**config.mk**
```make
export PLATFORM = ihp-sg13g2
export DESIGN_NAME = prefetch_bus_unit
export DESIGN_NICKNAME = d
export VERILOG_FILES = /design/src/rtl/biu_pkg.sv /design/src/rtl/prefetch_fifo.sv /design/src/rtl/prefetch_bus_unit.sv
export SDC_FILE = /design/constraint.sdc
export NUM_CORES = 1
export LEC_CHECK = 0
export BUFFER_PORTS_ARGS = -buffer_cell sg13g2_buf_2
export CAP_MARGIN = 40
export CORE_MARGIN = 35
export CORE_UTILIZATION = 53
export CTS_CLUSTER_DIAMETER = 50
export DETAILED_ROUTE_END_ITERATION = 8
export PLACE_DENSITY = 0.87
export REMOVE_ABC_BUFFERS = 1
export SYNTH_ARGS = -nofsm -noshare
export SYNTH_HDL_FRONTEND = slang
export SYNTH_SLANG_ARGS = --single-unit
export TNS_END_PERCENT = 100
```
**constraint.sdc**
```tcl
create_clock -name CLKx4 -period 1.65 [get_ports CLKx4]
set_clock_uncertainty 0.1 [all_clocks]
set_input_delay 0.0825 -clock CLKx4 [delete_from_list [all_inputs] [get_ports CLKx4]]
set_output_delay 0.0825 -clock CLKx4 [all_outputs]
set_load 0.005 [all_outputs]
```
**src/rtl/biu_pkg.sv**
```systemverilog
// biu_pkg: T-state encoding, linear-address helper and parameter legality checks
package biu_pkg;

    typedef enum logic [2:0] {S_IDLE, S_T1, S_T2, S_T3, S_TW, S_T4} tstate_t;

    function automatic logic [19:0] linear_addr(input logic [15:0] seg, input logic [15:0] off);
        return {seg, 4'h0} + {4'h0, off};
    endfunction

    function automatic bit dbytes_ok(input int d);
        return d == 1 || d == 2;
    endfunction

    function automatic bit qdepth_ok(input int q);
        return q == 4 || q == 8 || q == 16;
    endfunction

endpackage

```
**src/rtl/prefetch_fifo.sv**
```systemverilog
// prefetch_fifo: byte-plus-address queue with a 0/1/2-byte write port and a 1-byte read port
module prefetch_fifo #(
    parameter int DEPTH = 4
) (
    input  logic                     i_clk,
    input  logic                     i_rst,
    input  logic                     i_clr,
    input  logic [1:0]               i_wr_n,
    input  logic [7:0]               i_wr_d0,
    input  logic [19:0]              i_wr_a0,
    input  logic [7:0]               i_wr_d1,
    input  logic [19:0]              i_wr_a1,
    input  logic                     i_rd,
    output logic [7:0]               o_rd_d,
    output logic [19:0]              o_rd_a,
    output logic [$clog2(DEPTH):0]   o_count
);
    localparam int AW = $clog2(DEPTH);
    localparam int CW = AW + 1;

    logic [7:0]    r_dat [DEPTH];
    logic [19:0]   r_adr [DEPTH];
    logic [AW-1:0] r_wp, r_rp;
    logic [CW-1:0] r_cnt;
    logic [AW-1:0] w_wp1;
    logic          w_pop;

    assign w_wp1 = r_wp + 1'b1;
    assign w_pop = i_rd && r_cnt != '0;

    // storage: the first written byte lands at the write pointer, the second just after it
    always_ff @(posedge i_clk) begin
        if (i_wr_n != 2'd0) begin
            r_dat[r_wp] <= i_wr_d0;
            r_adr[r_wp] <= i_wr_a0;
        end
        if (i_wr_n == 2'd2) begin
            r_dat[w_wp1] <= i_wr_d1;
            r_adr[w_wp1] <= i_wr_a1;
        end
    end

    // pointers and occupancy; a clear overrides any same-cycle write or read
    always_ff @(posedge i_clk) begin
        if (i_rst || i_clr) begin
            r_wp  <= '0;
            r_rp  <= '0;
            r_cnt <= '0;
        end else begin
            r_wp  <= r_wp + AW'(i_wr_n);
            r_rp  <= r_rp + AW'(w_pop);
            r_cnt <= r_cnt + CW'(i_wr_n) - CW'(w_pop);
        end
    end

    assign o_rd_d  = r_cnt == '0 ? 8'h00 : r_dat[r_rp];
    assign o_rd_a  = r_cnt == '0 ? 20'h0 : r_adr[r_rp];
    assign o_count = r_cnt;

endmodule

```
**src/rtl/prefetch_bus_unit.sv**
```systemverilog
// prefetch_bus_unit: 8088/8086-style instruction prefetch bus cycle engine feeding a byte queue
module prefetch_bus_unit
    import biu_pkg::*;
#(
    parameter int DBYTES = 1,
    parameter int QDEPTH = 4
) (
    input  logic                     CLKx4,
    input  logic                     RESET,
    input  logic                     TICK,
    input  logic                     READY,
    input  logic [8*DBYTES-1:0]      inD,
    output logic [19:0]              A,
    output logic                     ALE,
    output logic                     RD_n,
    output logic                     BHE_n,
    input  logic                     flush,
    input  logic [15:0]              newCS,
    input  logic [15:0]              newIP,
    input  logic                     suspend,
    input  logic                     advanceTop,
    output logic [7:0]               prefetchTop,
    output logic [19:0]              prefetchTopLinearAddress,
    output logic                     prefetchEmpty,
    output logic                     prefetchFull,
    output logic [$clog2(QDEPTH):0]  qCount
);
    localparam int CW = $clog2(QDEPTH) + 1;

    if (!dbytes_ok(DBYTES)) begin : g_bad_dbytes
        $error("prefetch_bus_unit: DBYTES must be 1 or 2");
    end
    if (!qdepth_ok(QDEPTH)) begin : g_bad_qdepth
        $error("prefetch_bus_unit: QDEPTH must be 4, 8 or 16");
    end

    tstate_t       r_state, w_next;
    logic [15:0]   r_cs, r_ip;
    logic          r_discard;
    logic [19:0]   r_a;
    logic          r_ale, r_rd_n, r_bhe_n;
    logic [1:0]    w_fsize, w_wr_n;
    logic [CW-1:0] w_free;
    logic          w_start, w_done, w_push, w_hi;
    logic [15:0]   w_d16;

    assign w_d16   = 16'(inD);
    assign w_fsize = (DBYTES == 2 && !r_ip[0]) ? 2'd2 : 2'd1;
    assign w_free  = CW'(QDEPTH) - qCount;
    assign w_start = TICK && r_state == S_IDLE && !suspend && !flush && w_free >= CW'(w_fsize);
    assign w_done  = TICK && READY && (r_state == S_T3 || r_state == S_TW);
    assign w_push  = w_done && !r_discard && !flush;
    assign w_hi    = DBYTES == 2 && r_ip[0];
    assign w_wr_n  = w_push ? w_fsize : 2'd0;

    // T-state sequencing; nothing moves without TICK
    always_comb begin
        w_next = r_state;
        if (TICK) begin
            case (r_state)
                S_IDLE:     w_next = w_start ? S_T1 : S_IDLE;
                S_T1:       w_next = S_T2;
                S_T2:       w_next = S_T3;
                S_T3, S_TW: w_next = READY ? S_T4 : S_TW;
                default:    w_next = S_IDLE;
            endcase
        end
    end

    // state register plus registered bus strobes derived from the state being entered
    always_ff @(posedge CLKx4) begin
        if (RESET) begin
            r_state <= S_IDLE;
            r_a     <= '0;
            r_ale   <= 1'b0;
            r_rd_n  <= 1'b1;
            r_bhe_n <= 1'b1;
        end else if (TICK) begin
            r_state <= w_next;
            r_ale   <= w_next == S_T1;
            r_rd_n  <= !(w_next inside {S_T2, S_T3, S_TW});
            if (w_start) begin
                r_a     <= linear_addr(r_cs, r_ip);
                r_bhe_n <= !(DBYTES == 2 && (r_ip[0] || w_fsize == 2'd2));
            end
        end
    end

    // fetch pointer; a flush during an open cycle marks that cycle's data as stale
    always_ff @(posedge CLKx4) begin
        if (RESET) begin
            r_cs      <= 16'hFFFF;
            r_ip      <= 16'h0000;
            r_discard <= 1'b0;
        end else if (flush) begin
            r_cs      <= newCS;
            r_ip      <= newIP;
            r_discard <= (r_state inside {S_T1, S_T2, S_T3, S_TW}) && !w_done;
        end else begin
            if (w_done) r_discard <= 1'b0;
            if (w_push) r_ip <= r_ip + 16'(w_fsize);
        end
    end

    prefetch_fifo #(.DEPTH(QDEPTH)) u_fifo (
        .i_clk   (CLKx4),
        .i_rst   (RESET),
        .i_clr   (flush),
        .i_wr_n  (w_wr_n),
        .i_wr_d0 (w_hi ? w_d16[15:8] : w_d16[7:0]),
        .i_wr_a0 (linear_addr(r_cs, r_ip)),
        .i_wr_d1 (w_d16[15:8]),
        .i_wr_a1 (linear_addr(r_cs, r_ip + 16'd1)),
        .i_rd    (advanceTop),
        .o_rd_d  (prefetchTop),
        .o_rd_a  (prefetchTopLinearAddress),
        .o_count (qCount)
    );

    assign A             = r_a;
    assign ALE           = r_ale;
    assign RD_n          = r_rd_n;
    assign BHE_n         = r_bhe_n;
    assign prefetchEmpty = qCount == '0;
    assign prefetchFull  = qCount == CW'(QDEPTH);

endmodule

```
==> results of run 1 <==
-- sequential cells by signal, indices dropped and copies added (netlist names) --
name / count
r_state: 3
ALE: 1
u_fifo.r_wp: 2
A: 20
u_fifo.r_adr: 80
r_discard: 1
u_fifo.r_rp: 2
r_ip: 16
r_cs: 16
u_fifo.o_count: 3
RD_n: 1
u_fifo.r_dat: 32
-- path summary, 6_finish.rpt --
kind | end | cells past startpoint | slack [ns] | from
setup / recovery | u_fifo.r_adr[2][16] | 11 | -0.11 | r_ip[4]
hold / removal | r_cs[4] | 4 | 0.06 | flush
setup reg to reg | u_fifo.r_adr[2][16] | 11 | -0.11 | r_ip[4]
hold reg to reg | u_fifo.r_adr[3][15] | 2 | 0.18 | u_fifo.r_adr[3][15]
-- layout by cell type (no fill, tap or decap), types with 7 or more instances in the layout --
cell type,instances
sg13g2_tiehi,178
sg13g2_dfrbpq_1,169
sg13g2_buf_2,123
sg13g2_buf_1,95
sg13g2_mux2_1,86
sg13g2_nand2_1,79
sg13g2_nor2_1,54
sg13g2_dlygate4sd3_1,52
sg13g2_o21ai_1,48
sg13g2_buf_8,46
sg13g2_a21oi_1,36
sg13g2_nor2b_1,33
sg13g2_mux4_1,28
sg13g2_xnor2_1,28
sg13g2_nand2b_1,27
sg13g2_inv_1,25
sg13g2_nand3_1,24
sg13g2_xor2_1,17
sg13g2_buf_16,16
sg13g2_nor3_1,15
sg13g2_buf_4,13
sg13g2_a21oi_2,11
sg13g2_or2_1,8
sg13g2_a221oi_1,8
sg13g2_dfrbpq_2,8
sg13g2_a22oi_1,7
sg13g2_nor4_2,7
-- repair_timing --
| item | 4_1_cts | 5_1_grt |
|---|---|---|
| setup endpoints to repair | 67 | 128 |
| hold buffers | 52 | 0 |
| endpoints found under the hold margin | 74 | 0 |
| pin swaps | 20 | 44 |
| resized for setup | 24 | 40 |
| setup buffers | 13 | 20 |
-- cells by family (layout without fill, tap and decap cells) --
group                     Yosys count  count (layout)  synth area share
other                               1             178         0.0004393
AOI/OAI and AO/OA                 113             113           0.06610
DFF                               177             177            0.5249
buffers and inverters              93             372           0.06063
xor gates and xnor gates           45              45           0.03954
and+or+nand+nor                   288             288            0.1494
muxes                             114             114            0.1590
-- cell type report --
type / count / area [µm²]
Clock inverter: 15 / 81.65
Fill cell: 1185 / 8158
Multi-Input combinational cell: 560 / 7025
Sequential cell: 177 / 8686
Timing Repair Buffer: 296 / 3150
Tie cell: 178 / 1292
Inverter: 12 / 68.95
Clock buffer: 49 / 1504
-- metal layers --
layer | part of all wire | wire length [µm] | track usage
Metal2 | 0.57 | 19750 | 0.1860
Metal3 | 0.40 | 13980 | 0.1071
Metal4 | 0.028 | 970 | 0.0009766
Metal5 | 0 | 0 | 0
-- metrics by stage --
step / hold WS [ns] / util / TNS (ns)
2_1_floorplan: 0.03522 / - / -78.88
3_3_place_gp: 0.1619 / 0.6266 / -0.9297
3_5_place_dp: 0.1678 / 0.6266 / -2.977
4_1_cts: 0.04361 / 0.7155 / -0.1097
5_1_grt: 0.05278 / 0.7278 / -4.653
6_report: 0.06446 / 0.7278 / -1.039
-- critical path, stage by stage (launching register included) --
cell and delay (ns):
sg13g2_dfrbpq_1 0.21, sg13g2_a22oi_1 0.15, sg13g2_nor2_2 0.07, sg13g2_a22oi_1 0.13, sg13g2_o21ai_1 0.15, sg13g2_a221oi_1 0.21, sg13g2_buf_2 0.15, sg13g2_buf_2 0.08
sg13g2_nor3_2 0.04, sg13g2_xnor2_1 0.11, sg13g2_buf_2 0.11, sg13g2_o21ai_1 0.11
-- power by group through the flow --
stage / clock network, µW / registers [µW] / logic (µW)
after detailed placement: 0 / 6130 / 773
after global routing: 4520 / 6100 / 1090
after CTS: 4320 / 6080 / 901
final: 4300 / 6090 / 1000
after global placement: 0 / 6120 / 750
after floorplan: 0 / 6120 / 500
==> metrics list, run 1 <==
* Run status: finished with violations
* Violated checks: fanout limit, setup timing
- HPWL reported at the end of detailed placement: between 20000 and 25000 µm
* Startpoint kind of the worst setup timing path: flip-flop
- The analysis attributes to cell leakage a power of between 0.6 and 0.7 µW.
- For this block, the via count after detailed routing is a little over 7000.
* Max FO, Critical Path: 5
- Initial antenna violation count: 0
* # setup viols final: 25
- From synthesis to final layout, the design area changed by 32.00%.
- Entering global routing, the biggest net connects 17 pins.
* Number of H-tree levels: 5
* Clock period minus worst slack: 1.760 ns
- Area of the die: approximately 60000 µm²
- CTS tree: done
- DRT Pass-1 Iters: 4
- Number of rows created at floorplan: between 40 and 50
- Fraction of power consumed by combinational cells: 0.088
- Clock latency on the worst-skew pair: 0.37 ns
- A synthesized cell averages around 20 µm².
- Maximum resistive drop on vdd: about 11 mV
- Placed instance area: roughly 19000 µm²
* DR iter-0 viols: roughly 320
- Per-cell routed wire length: 26.96 µm
* TritonCTS Buffers: a little under 50
- From left edge to right edge, the die measures approximately 250 µm.
- Setup repair after global routing could not meet its margin everywhere.
* Synthesis-stage register bit count: 177
* Relative slew slack: 0.8684
- Dividing total power by cell area gives a power density of around 520 nW/µm².
* Number of antenna cells inserted: 0
* Category of the critical setup timing path: reg -> reg
- Net switching power: 1972 µW
- Worst-Margin Slew: between 0.3 and 0.4 ns
- Post-route cell area: ~22000 µm²
* Via-to-Cell Ratio: between 5 and 6
- Count of inserted tapcells: 0
* Leading cell type by number of instances after synthesis: sg13g2_dfrbpq_1
* Fraction of post-synthesis cell area in the top cell type by area: 0.5249
- Final hold viol count: 0
- Master cell of the clock root buffer: sg13g2_buf_8
* Number of clock sinks: around 180
- Worst endpoint required time: 1.78 ns
- In this run, distinct cell masters in the synthesized netlist total 38.
* Part of the power in the clock network: 0.378
* Fraction of layout instances using a drive strength above 1: 0.1904
- Antenna Violating Nets Remaining: 0
- The region available for standard cell placement spans ~30000 µm².
- Number of placed cells counting well taps: roughly 1100
- Critical path data arrival time: about 1.9 ns
* Most common flop cell mapped by yosys: sg13g2_dfrbpq_1
* Wire length of the first global-routing pass: slightly above 50000 µm
- Layout net count: approximately 1300
- Critical Path Sink Type: flip-flop
* I/O Buffers: roughly 100
- Routability-driven placement finished with a final weighted congestion of approximately 0.52.
- DRC errors left: 0
- Of the total power, the share spent switching nets is 0.1731.
- The via count of the first global-routing pass was 7339.
* Global routing usage summed across all routing layers: 0.07156
* Min-Delay Path Class: in -> reg
* Fraction of the yosys area taken by sequential cells: 0.5249
- Setup slack after placement: -0.1638 ns
- In this run the deepest clock path goes through 3 buffers.
* Max-cap violations: 0
- Final slew viol count: 0
- Number of warnings issued by yosys: 1
* Main area contributors after synthesis: sg13g2_dfrbpq_1, sg13g2_mux2_1, sg13g2_mux4_1, sg13g2_nand2_1, sg13g2_o21ai_1
* Final Total Pwr: ~11000 µW
* Global route total overflow: 0
* Register share of total power: 0.534
- Worst-case setup margin in the final layout: -0.1096 ns
- Most numerous cell types in the synthesized netlist: sg13g2_dfrbpq_1, sg13g2_mux2_1, sg13g2_nand2_1
* Drt total wl: around 35000 µm
- Worst-path clk slew: 0.03 ns
- Initial Util: 0.5513
- Measured along the y axis, the die boundary spans ~250 µm.
- For this run, the top clock speed supported by timing is ~0.57 GHz.
- In the synthesized netlist, the number of instances is 831.
- The count of cells in the finished layout, fillers not included, comes to about 1300.
- Fraction of the cycle the final worst path needs: 1.066
- Cell area after synthesis: 16520 µm²
- Number of max-fanout violations in the final report: 1
- During I/O placement, the number of pins put on the boundary was between 100 and 150.
* Cell Int Power: around 9400 µW
- Biggest area consumer among synthesized cells: sg13g2_dfrbpq_1
Note: power is estimated with default switching activity, not from simulation.
==> inputs of run 2 (changes only) <==
- CELL_PAD_IN_SITES_DETAIL_PLACEMENT: not set -> 2
- CELL_PAD_IN_SITES_GLOBAL_PLACEMENT: not set -> 2
- CORE_UTILIZATION: 53 -> 38
- PLACE_DENSITY: 0.87 -> 0.88
==> run 2 against run 1 <==
  * The flow still finishes with violations (fanout limit, setup timing)
  * Clock power up 4%
  * Design area is 5.1% higher
  * Combinational power up 12%
  * Final cell count rose by 4.6%
  * Worst hold slack improved by 0.041 ns
  * Critical endpoint unchanged
  * Sequential power hardly changed
  * Critical path depth rose by 1
  * First-iteration DRC count is 41% higher
  * Flip-flop and latch count is the same
  * Maximum frequency down 7.6%
  * Utilization decreased by 19 points
==> metrics list, run 2 (same netlist as run 1, synthesis figures left out) <==
- Critical path data arrival time: between 2 and 2.5 ns
* Clock period minus worst slack: roughly 1.9 ns
- In the detailed route, the total length drawn on Metal3 is 18880 µm.
- Row generation in the floorplan step produced 54 rows.
* Power density normalized to cell area: 511.2 nW/µm²
* CTS tree: done
* HPWL reported at the end of detailed placement: slightly below 30000 µm
* Register area: between 8000 and 9000 µm²
- TritonCTS Buffers: 49
* Number of placed I/O pins: between 100 and 150
- I/O Buffers: 101
- More flip-flops sit in one register than any other, and that register is u_fifo.r_adr.
* Most frequent cells in the layout: sg13g2_tiehi, sg13g2_dfrbpq_1, sg13g2_buf_2
- Across every metal layer, demand over resource in global routing totals 0.07238.
- At the pin with the least slew margin, the transition time is around 0.38 ns.
* Number of H-tree levels: 5
* CP peak stage delay: roughly 0.25 ns
* Critical Path Sink Type: flip-flop
- For this run, the detailed router's first-pass iteration total came to 4.
- The final route contains between 8000 and 9000 vias.
- Vias in the first global route: around 8300
- The largest individual stage delay along the critical path comes from the cell sg13g2_a221oi_1.
- Maximum clock path buffer count: 3
- Leakage power summed over all cells: between 1 and 1.5 µW
- Fill count: approximately 2500
- Antenna Violating Nets Remaining: 0
- The first global-routing pass estimated approximately 64000 µm of wire.
- Number of flip-flops under the largest register name: 80
* Worst endpoint required time: 1.78 ns
* Relative slew slack: 0.8477
* Number of placed cells counting well taps: approximately 1200
* Wire length on Metal2: ~32000 µm
- GPL Wtd Cong: 0.5062
- Wire segments on Metal4 add up to roughly 1500 µm in the final route.
- Traced cell by cell, the critical path runs through buf_1, buf_4, a22oi_1, nor3_1, a21oi_1, o21ai_1, a221oi_1, buf_1, nor3_2, xnor2_1, buf_2, o21ai_1.
* DRC errors left: 0
* Post-Route Setup TNS: -16.76 ns
- The run finished, with violations left.
- The initial utilization of the core area, before any placement, comes to 0.3885.
- Leaving out fill and tap cells, the most frequent cell in the layout is sg13g2_tiehi.
- Excluding fillers, the count of instances in the completed layout stands at approximately 1300.
- Via-to-Cell Ratio: a little over 6
- The kind of cell with the highest combined delay along the critical path is compound AO/OA/AOI/OAI gates.
- After clock tree synthesis, the clock-pin slew on the worst setup and hold paths is about 0.030 ns.
* Drt total wl: between 50000 and 60000 µm
* Area taken by multi-input logic gates: roughly 7100 µm²
- Clock latency on the worst-skew pair: 0.39 ns
- Number of max-fanout violations in the final report: 1
* Violated checks: fanout limit, setup timing
- 0 antenna diodes ended up in the layout.
- Once layout is complete, the utilization of the core stands at 0.5388.
* Layout overhead on the synthesized area: 38.68%
* Critical Path Source: r_cs[7]
- STA classifies the critical path startpoint as a flip-flop.
- In this run the most critical hold path is launched from suspend.
* Layout net count: 1380
- The initial antenna violation count is 0.
* Per-cell routed wire length: roughly 39 µm
* Post-route cell area: approximately 23000 µm²
- Maximum resistive drop on vdd: approximately 11 mV
* # setup viols final: 130
- Count of inserted tapcells: 0
- In this run the critical register-to-register path is launched from r_cs[7].
- Area of the die: 77570 µm²
- The floorplan step set the die height to ~280 µm.
* Number of clock sinks: ~180
- Worst-case setup margin in the final layout: -0.2544 ns
* Global route total overflow: 0
* Worst Path Buf+Inv: 4
- Static timing analysis puts the maximum clock frequency at ~0.53 GHz.
- The worst hold path belongs to the class in -> reg.
- From left edge to right edge, the die measures 278.5 µm.
- The final count of pins violating max slew was 0.
* Category of the critical setup timing path: reg -> reg
- Entering global routing, the biggest net connects 17 pins.
- Of the available clock period, the critical path in the final layout requires 1.154.
* Max-cap violations: 0
* Max FO, Critical Path: 8
- Placed instance area: around 19000 µm²
- Master cell of the clock root buffer: sg13g2_buf_8
* Placeable core area: between 40000 and 50000 µm²
- Final hold viol count: 0
- Setup repair after global routing could not meet its margin everywhere.
- The detailed router finished its first iteration with 444 violations.
- Fraction of layout instances using a drive strength above 1: 0.2214
* Setup slack after placement: -0.1650 ns
[run 2: cell types whose count changed in the layout (fill, tap and decap cells not counted), sizes merged]
cell         change
dlygate4sd3      -3
buf             +62
[run 2: per-layer routing]
layer | global-route usage | vias up | share of wire
Metal2 | 0.2005 | 4105 | 0.61
Metal4 | 0 | 4 | 0.028
Metal3 | 0.09942 | 166 | 0.36
Metal1 | - | 3872 | -
Metal5 | 0 | - | 0.00019
[run 2: what timing repair did]
action | CTS | global route
setup endpoints to repair | 95 | 149
hold buffers | 50 | 0
endpoints found under the hold margin | 81 | 0
resized for setup | 34 | 124
pin swaps | 28 | 45
setup buffers | 13 | 59
[run 2: layout make-up]
cell class	instances	share of cell area
timing repair buffer	355	0.1823
clock buffer	49	0.06565
sequential	177	0.3796
multi-input combinational	560	0.3095
inverter	12	0.003009
clock inverter	15	0.003564
tie	178	0.05639
[run 2: per-stage QoR]
step	hold WS, ns	total power [µW]
after global placement	0.1718	6929
after floorplan	0.03522	6622
final	0.1057	11710
after detailed placement	0.1707	6971
after CTS	0.09691	11460
after global routing	0.08502	12020
[run 2: tightest hold or removal path: stages]
cell	delay [ns]
sg13g2_buf_2	0.05
sg13g2_or2_1	0.07
sg13g2_nor4_2	0.04
sg13g2_and2_2	0.14
sg13g2_nand2_1	0.07
sg13g2_a21oi_1	0.07
[run 2: final timing paths]
check / endpoint / slack [ns] / depth (start not counted)
max: u_fifo.r_adr[2][16] / -0.25 / 12
min: A[7] / 0.11 / 6
max reg2reg: u_fifo.r_adr[2][16] / -0.25 / 12
min reg2reg: u_fifo.r_adr[3][17] / 0.21 / 2
[run 2: power breakdown]
part | switching, µW | internal, µW
logic | 617 | 503
clock network | 1580 | 2910
registers | 94.2 | 6010
==> inputs of run 3 (changes only) <==
- CTS_BUF_LIST: not set -> sg13g2_buf_8
==> run 3 against run 2 <==
  * The flow still finishes with violations (fanout limit, setup timing)
  * Non-clock buffer count is 13 lower
  * Via count grew 0.49%
  * Worst hold slack got worse by 0.10 ns
  * Die area unchanged
  * Final cell count shrank 0.97%
  * Design area decreased by 3.6%
  * Register-to-register slack got worse by 0.05 ns
  * Total power down 6.7%
  * Combinational power is 4% higher
  * Flip-flop and latch count stayed put
  * Clock-buffer cell count stayed put
  * Routed wire length fell by 2.3%
  * Largest cell class unchanged
==> metrics list, run 3 (same netlist as run 1, synthesis figures left out) <==
* I/O Buffers: between 100 and 150
* Timing-limited maximum frequency: between 0.5 and 0.6 GHz
- Min-Delay Path Class: in -> reg
* Wire length on Metal2: just over 30000 µm
* Violated checks: fanout limit, setup timing
- The max-fanout violation count is 1.
- The routed layout has between 8000 and 9000 vias.
- Register with the most flip-flops: u_fifo.r_adr
- The tool flagged a number of max-cap violations equal to 0.
- Across all hold checks on the routed design, the worst slack comes to approximately 0.0026 ns.
- DRT Pass-1 Iters: 4
- Per-cell routed wire length: approximately 38 µm
- From synthesis to final layout, the design area changed by 33.63%.
- Drt total wl: ~51000 µm
* Final Total Pwr: 10920 µW
- CTS saw around 180 sinks.
- Via-to-Cell Ratio: 6.142
- In this run the worst path has a maximum fanout of 5.
- Setup total negative slack on the finished layout was measured at -11.95 ns.
- Placeable core area: around 43000 µm²
- The floorplan step set the die width to 278.5 µm.
- The share of total power dissipated in combinational logic is 0.107.
- Antenna Violating Nets Remaining: 0
* Relative slew slack: 0.8256
* Clock latency on the worst-skew pair: roughly 0.32 ns
- In the layout the commonest cells are sg13g2_tiehi, sg13g2_dfrbpq_1, sg13g2_buf_2.
- Fill count: approximately 2500
* Final slew viol count: 0
- For this block, the initial DRC count from the detailed router was just over 500.
- Register share of total power: 0.559
- Worst endpoint required time: roughly 1.7 ns
- The worst setup path is launched from a flip-flop.
- GPL Wtd Cong: between 0.5 and 0.6
* Count of inserted tapcells: 0
* Most used routing layer in global routing: Metal2
* Cell with the largest stage delay on the worst path: sg13g2_xor2_1
- Most common cell after layout, fill and taps aside: sg13g2_tiehi
- Setup violations remaining at the end of the flow were counted as just under 90.
- Number of rows created at floorplan: 54
- Power spread over the standard cell area amounts to slightly below 500 nW/µm².
- Worst-Margin Slew: 0.4374 ns
- Area of the die: between 70000 and 80000 µm²
- Setup repair after global routing missed its margin: true
- Run status: finished with violations
- Vias in the first global route: 8342
* Number of placed I/O pins: between 100 and 150
- Metal2 Resource Use GR: 0.2081
- Final hold viol count: 0
- Summed over all cells, the static leakage comes to ~1.4 µW.
* WL Metal3: ~18000 µm
- The worst setup path is captured at a flip-flop.
* DRC errors left: 0
- In this design, the stage delay of the slowest critical-path cell is roughly 0.23 ns.
- In the global route stage, Metal4 resource usage came out at 0.001708.
- For this run, global-route usage on Metal3 was measured as 0.09978.
* HPWL reported at the end of detailed placement: 29740 µm
- In the final layout, the share of cells above drive strength 1 is 0.2161.
- Cell Int Power: ~8700 µW
- Maximum number of pins on one net before global-route repair: 17
- CTS built an H-tree with a depth of 5.
- Chip Height: ~280 µm
- Of the total power, the clock network draws 0.334.
- TritonCTS created between 40 and 50 clock buffers.
- The initial utilization of the core area, before any placement, comes to 0.3885.
* Worst-path clk slew: 0.04 ns
* Sw Share: 0.1994
- Number of flip-flops under the largest register name: 80
- Global route total overflow: 0
- IR analysis of the VDD net gives a maximum drop of between 7 and 8 mV.
- Net switching power: 2177 µW
- Cell chain of the critical path: xnor2_1, nor4_2, buf_2, nand2_2, o21ai_1, buf_2, buf_1, buf_8, o21ai_1, a21oi_2, xor2_1, a21oi_1
* Maximum clock path buffer count: 3
* Worst-case setup margin in the final layout: -0.3006 ns
* Global routing usage summed across all routing layers: 0.07455
- Once layout is complete, the utilization of the core stands at 0.5192.
* Layout net count: about 1400
- Metal4 wire length: ~2100 µm
- In the finished design, the share of the clock period the worst path needs comes to 1.182.
- The worst setup path is of the reg -> reg kind.
* Initial antenna violation count: 0
* Master cell of the clock root buffer: sg13g2_buf_8
- The smallest clock period supported by the final layout is computed as between 1.5 and 2 ns.
- TritonCTS built the clock tree.
- Data on the critical path arrives at its endpoint at between 2 and 2.5 ns.
* Wire length of the first global-routing pass: 65960 µm
- 0 antenna diodes ended up in the layout.
run 3: changes by cell type in the layout (fill, tap and decap cells not counted), sizes merged:
cell         change
dlygate4sd3      -6
buf              -7
run 3: path summary, 6_finish.rpt:
path | slack [ns] | startpoint | cells past startpoint | end
worst max register to register | -0.30 | r_cs[7] | 12 | A[15]
worst min-delay path | 0.003 | flush | 3 | r_ip[0]
worst min register to register | 0.20 | u_fifo.r_adr[2][17] | 2 | u_fifo.r_adr[2][17]
worst max-delay path | -0.30 | r_cs[7] | 12 | A[15]
run 3: through the flow:
step           cells  area [µm²]  worst slack, ns
2_1_floorplan    927       16870           -1.035
3_3_place_gp    1165       18960         -0.09556
3_5_place_dp    1165       18960          -0.1650
4_1_cts         1296       21270         -0.05634
5_1_grt         1333       22080          -0.3921
6_report        1333       22080          -0.3006
run 3: worst max-delay path: cells and delay by family, from the launching register on:
kind	cells	cell delay [ns]
buffers and inverters	4	0.44
AND/OR/NAND/NOR	2	0.21
flip-flops	1	0.20
AO/OA/AOI/OAI	4	0.47
XOR/XNOR	2	0.38
run 3: layout make-up:
cell class	count	area, µm²	share of cell area
timing repair buffer	342	3669	0.1662
multi-input combinational	560	7116	0.3223
tie	178	1292	0.05852
sequential	177	8693	0.3938
clock inverter	15	81.65	0.003699
inverter	12	68.95	0.003123
clock buffer	49	1156	0.05235
run 3: repair_timing:
item / CTS / global route
hold buffers: 44 / 0
hold endpoints to repair: 67 / 0
resized for setup: 40 / 90
endpoints found under the setup margin: 77 / 134
pin swaps: 33 / 39
setup buffers: 25 / 47
run 3: power groups by stage:
stage / logic, µW / registers [µW] / clock network (µW)
2_1_floorplan: 500 / 6120 / 0
3_3_place_gp: 809 / 6120 / 0
3_5_place_dp: 839 / 6130 / 0
4_1_cts: 989 / 6090 / 3570
5_1_grt: 1260 / 6110 / 3850
6_report: 1170 / 6100 / 3650
run 3: per-layer routing:
layer	share of wire	vias up
Metal1	-	3851
Metal2	0.60	4106
Metal3	0.36	230
Metal4	0.041	0
Metal5	0	-
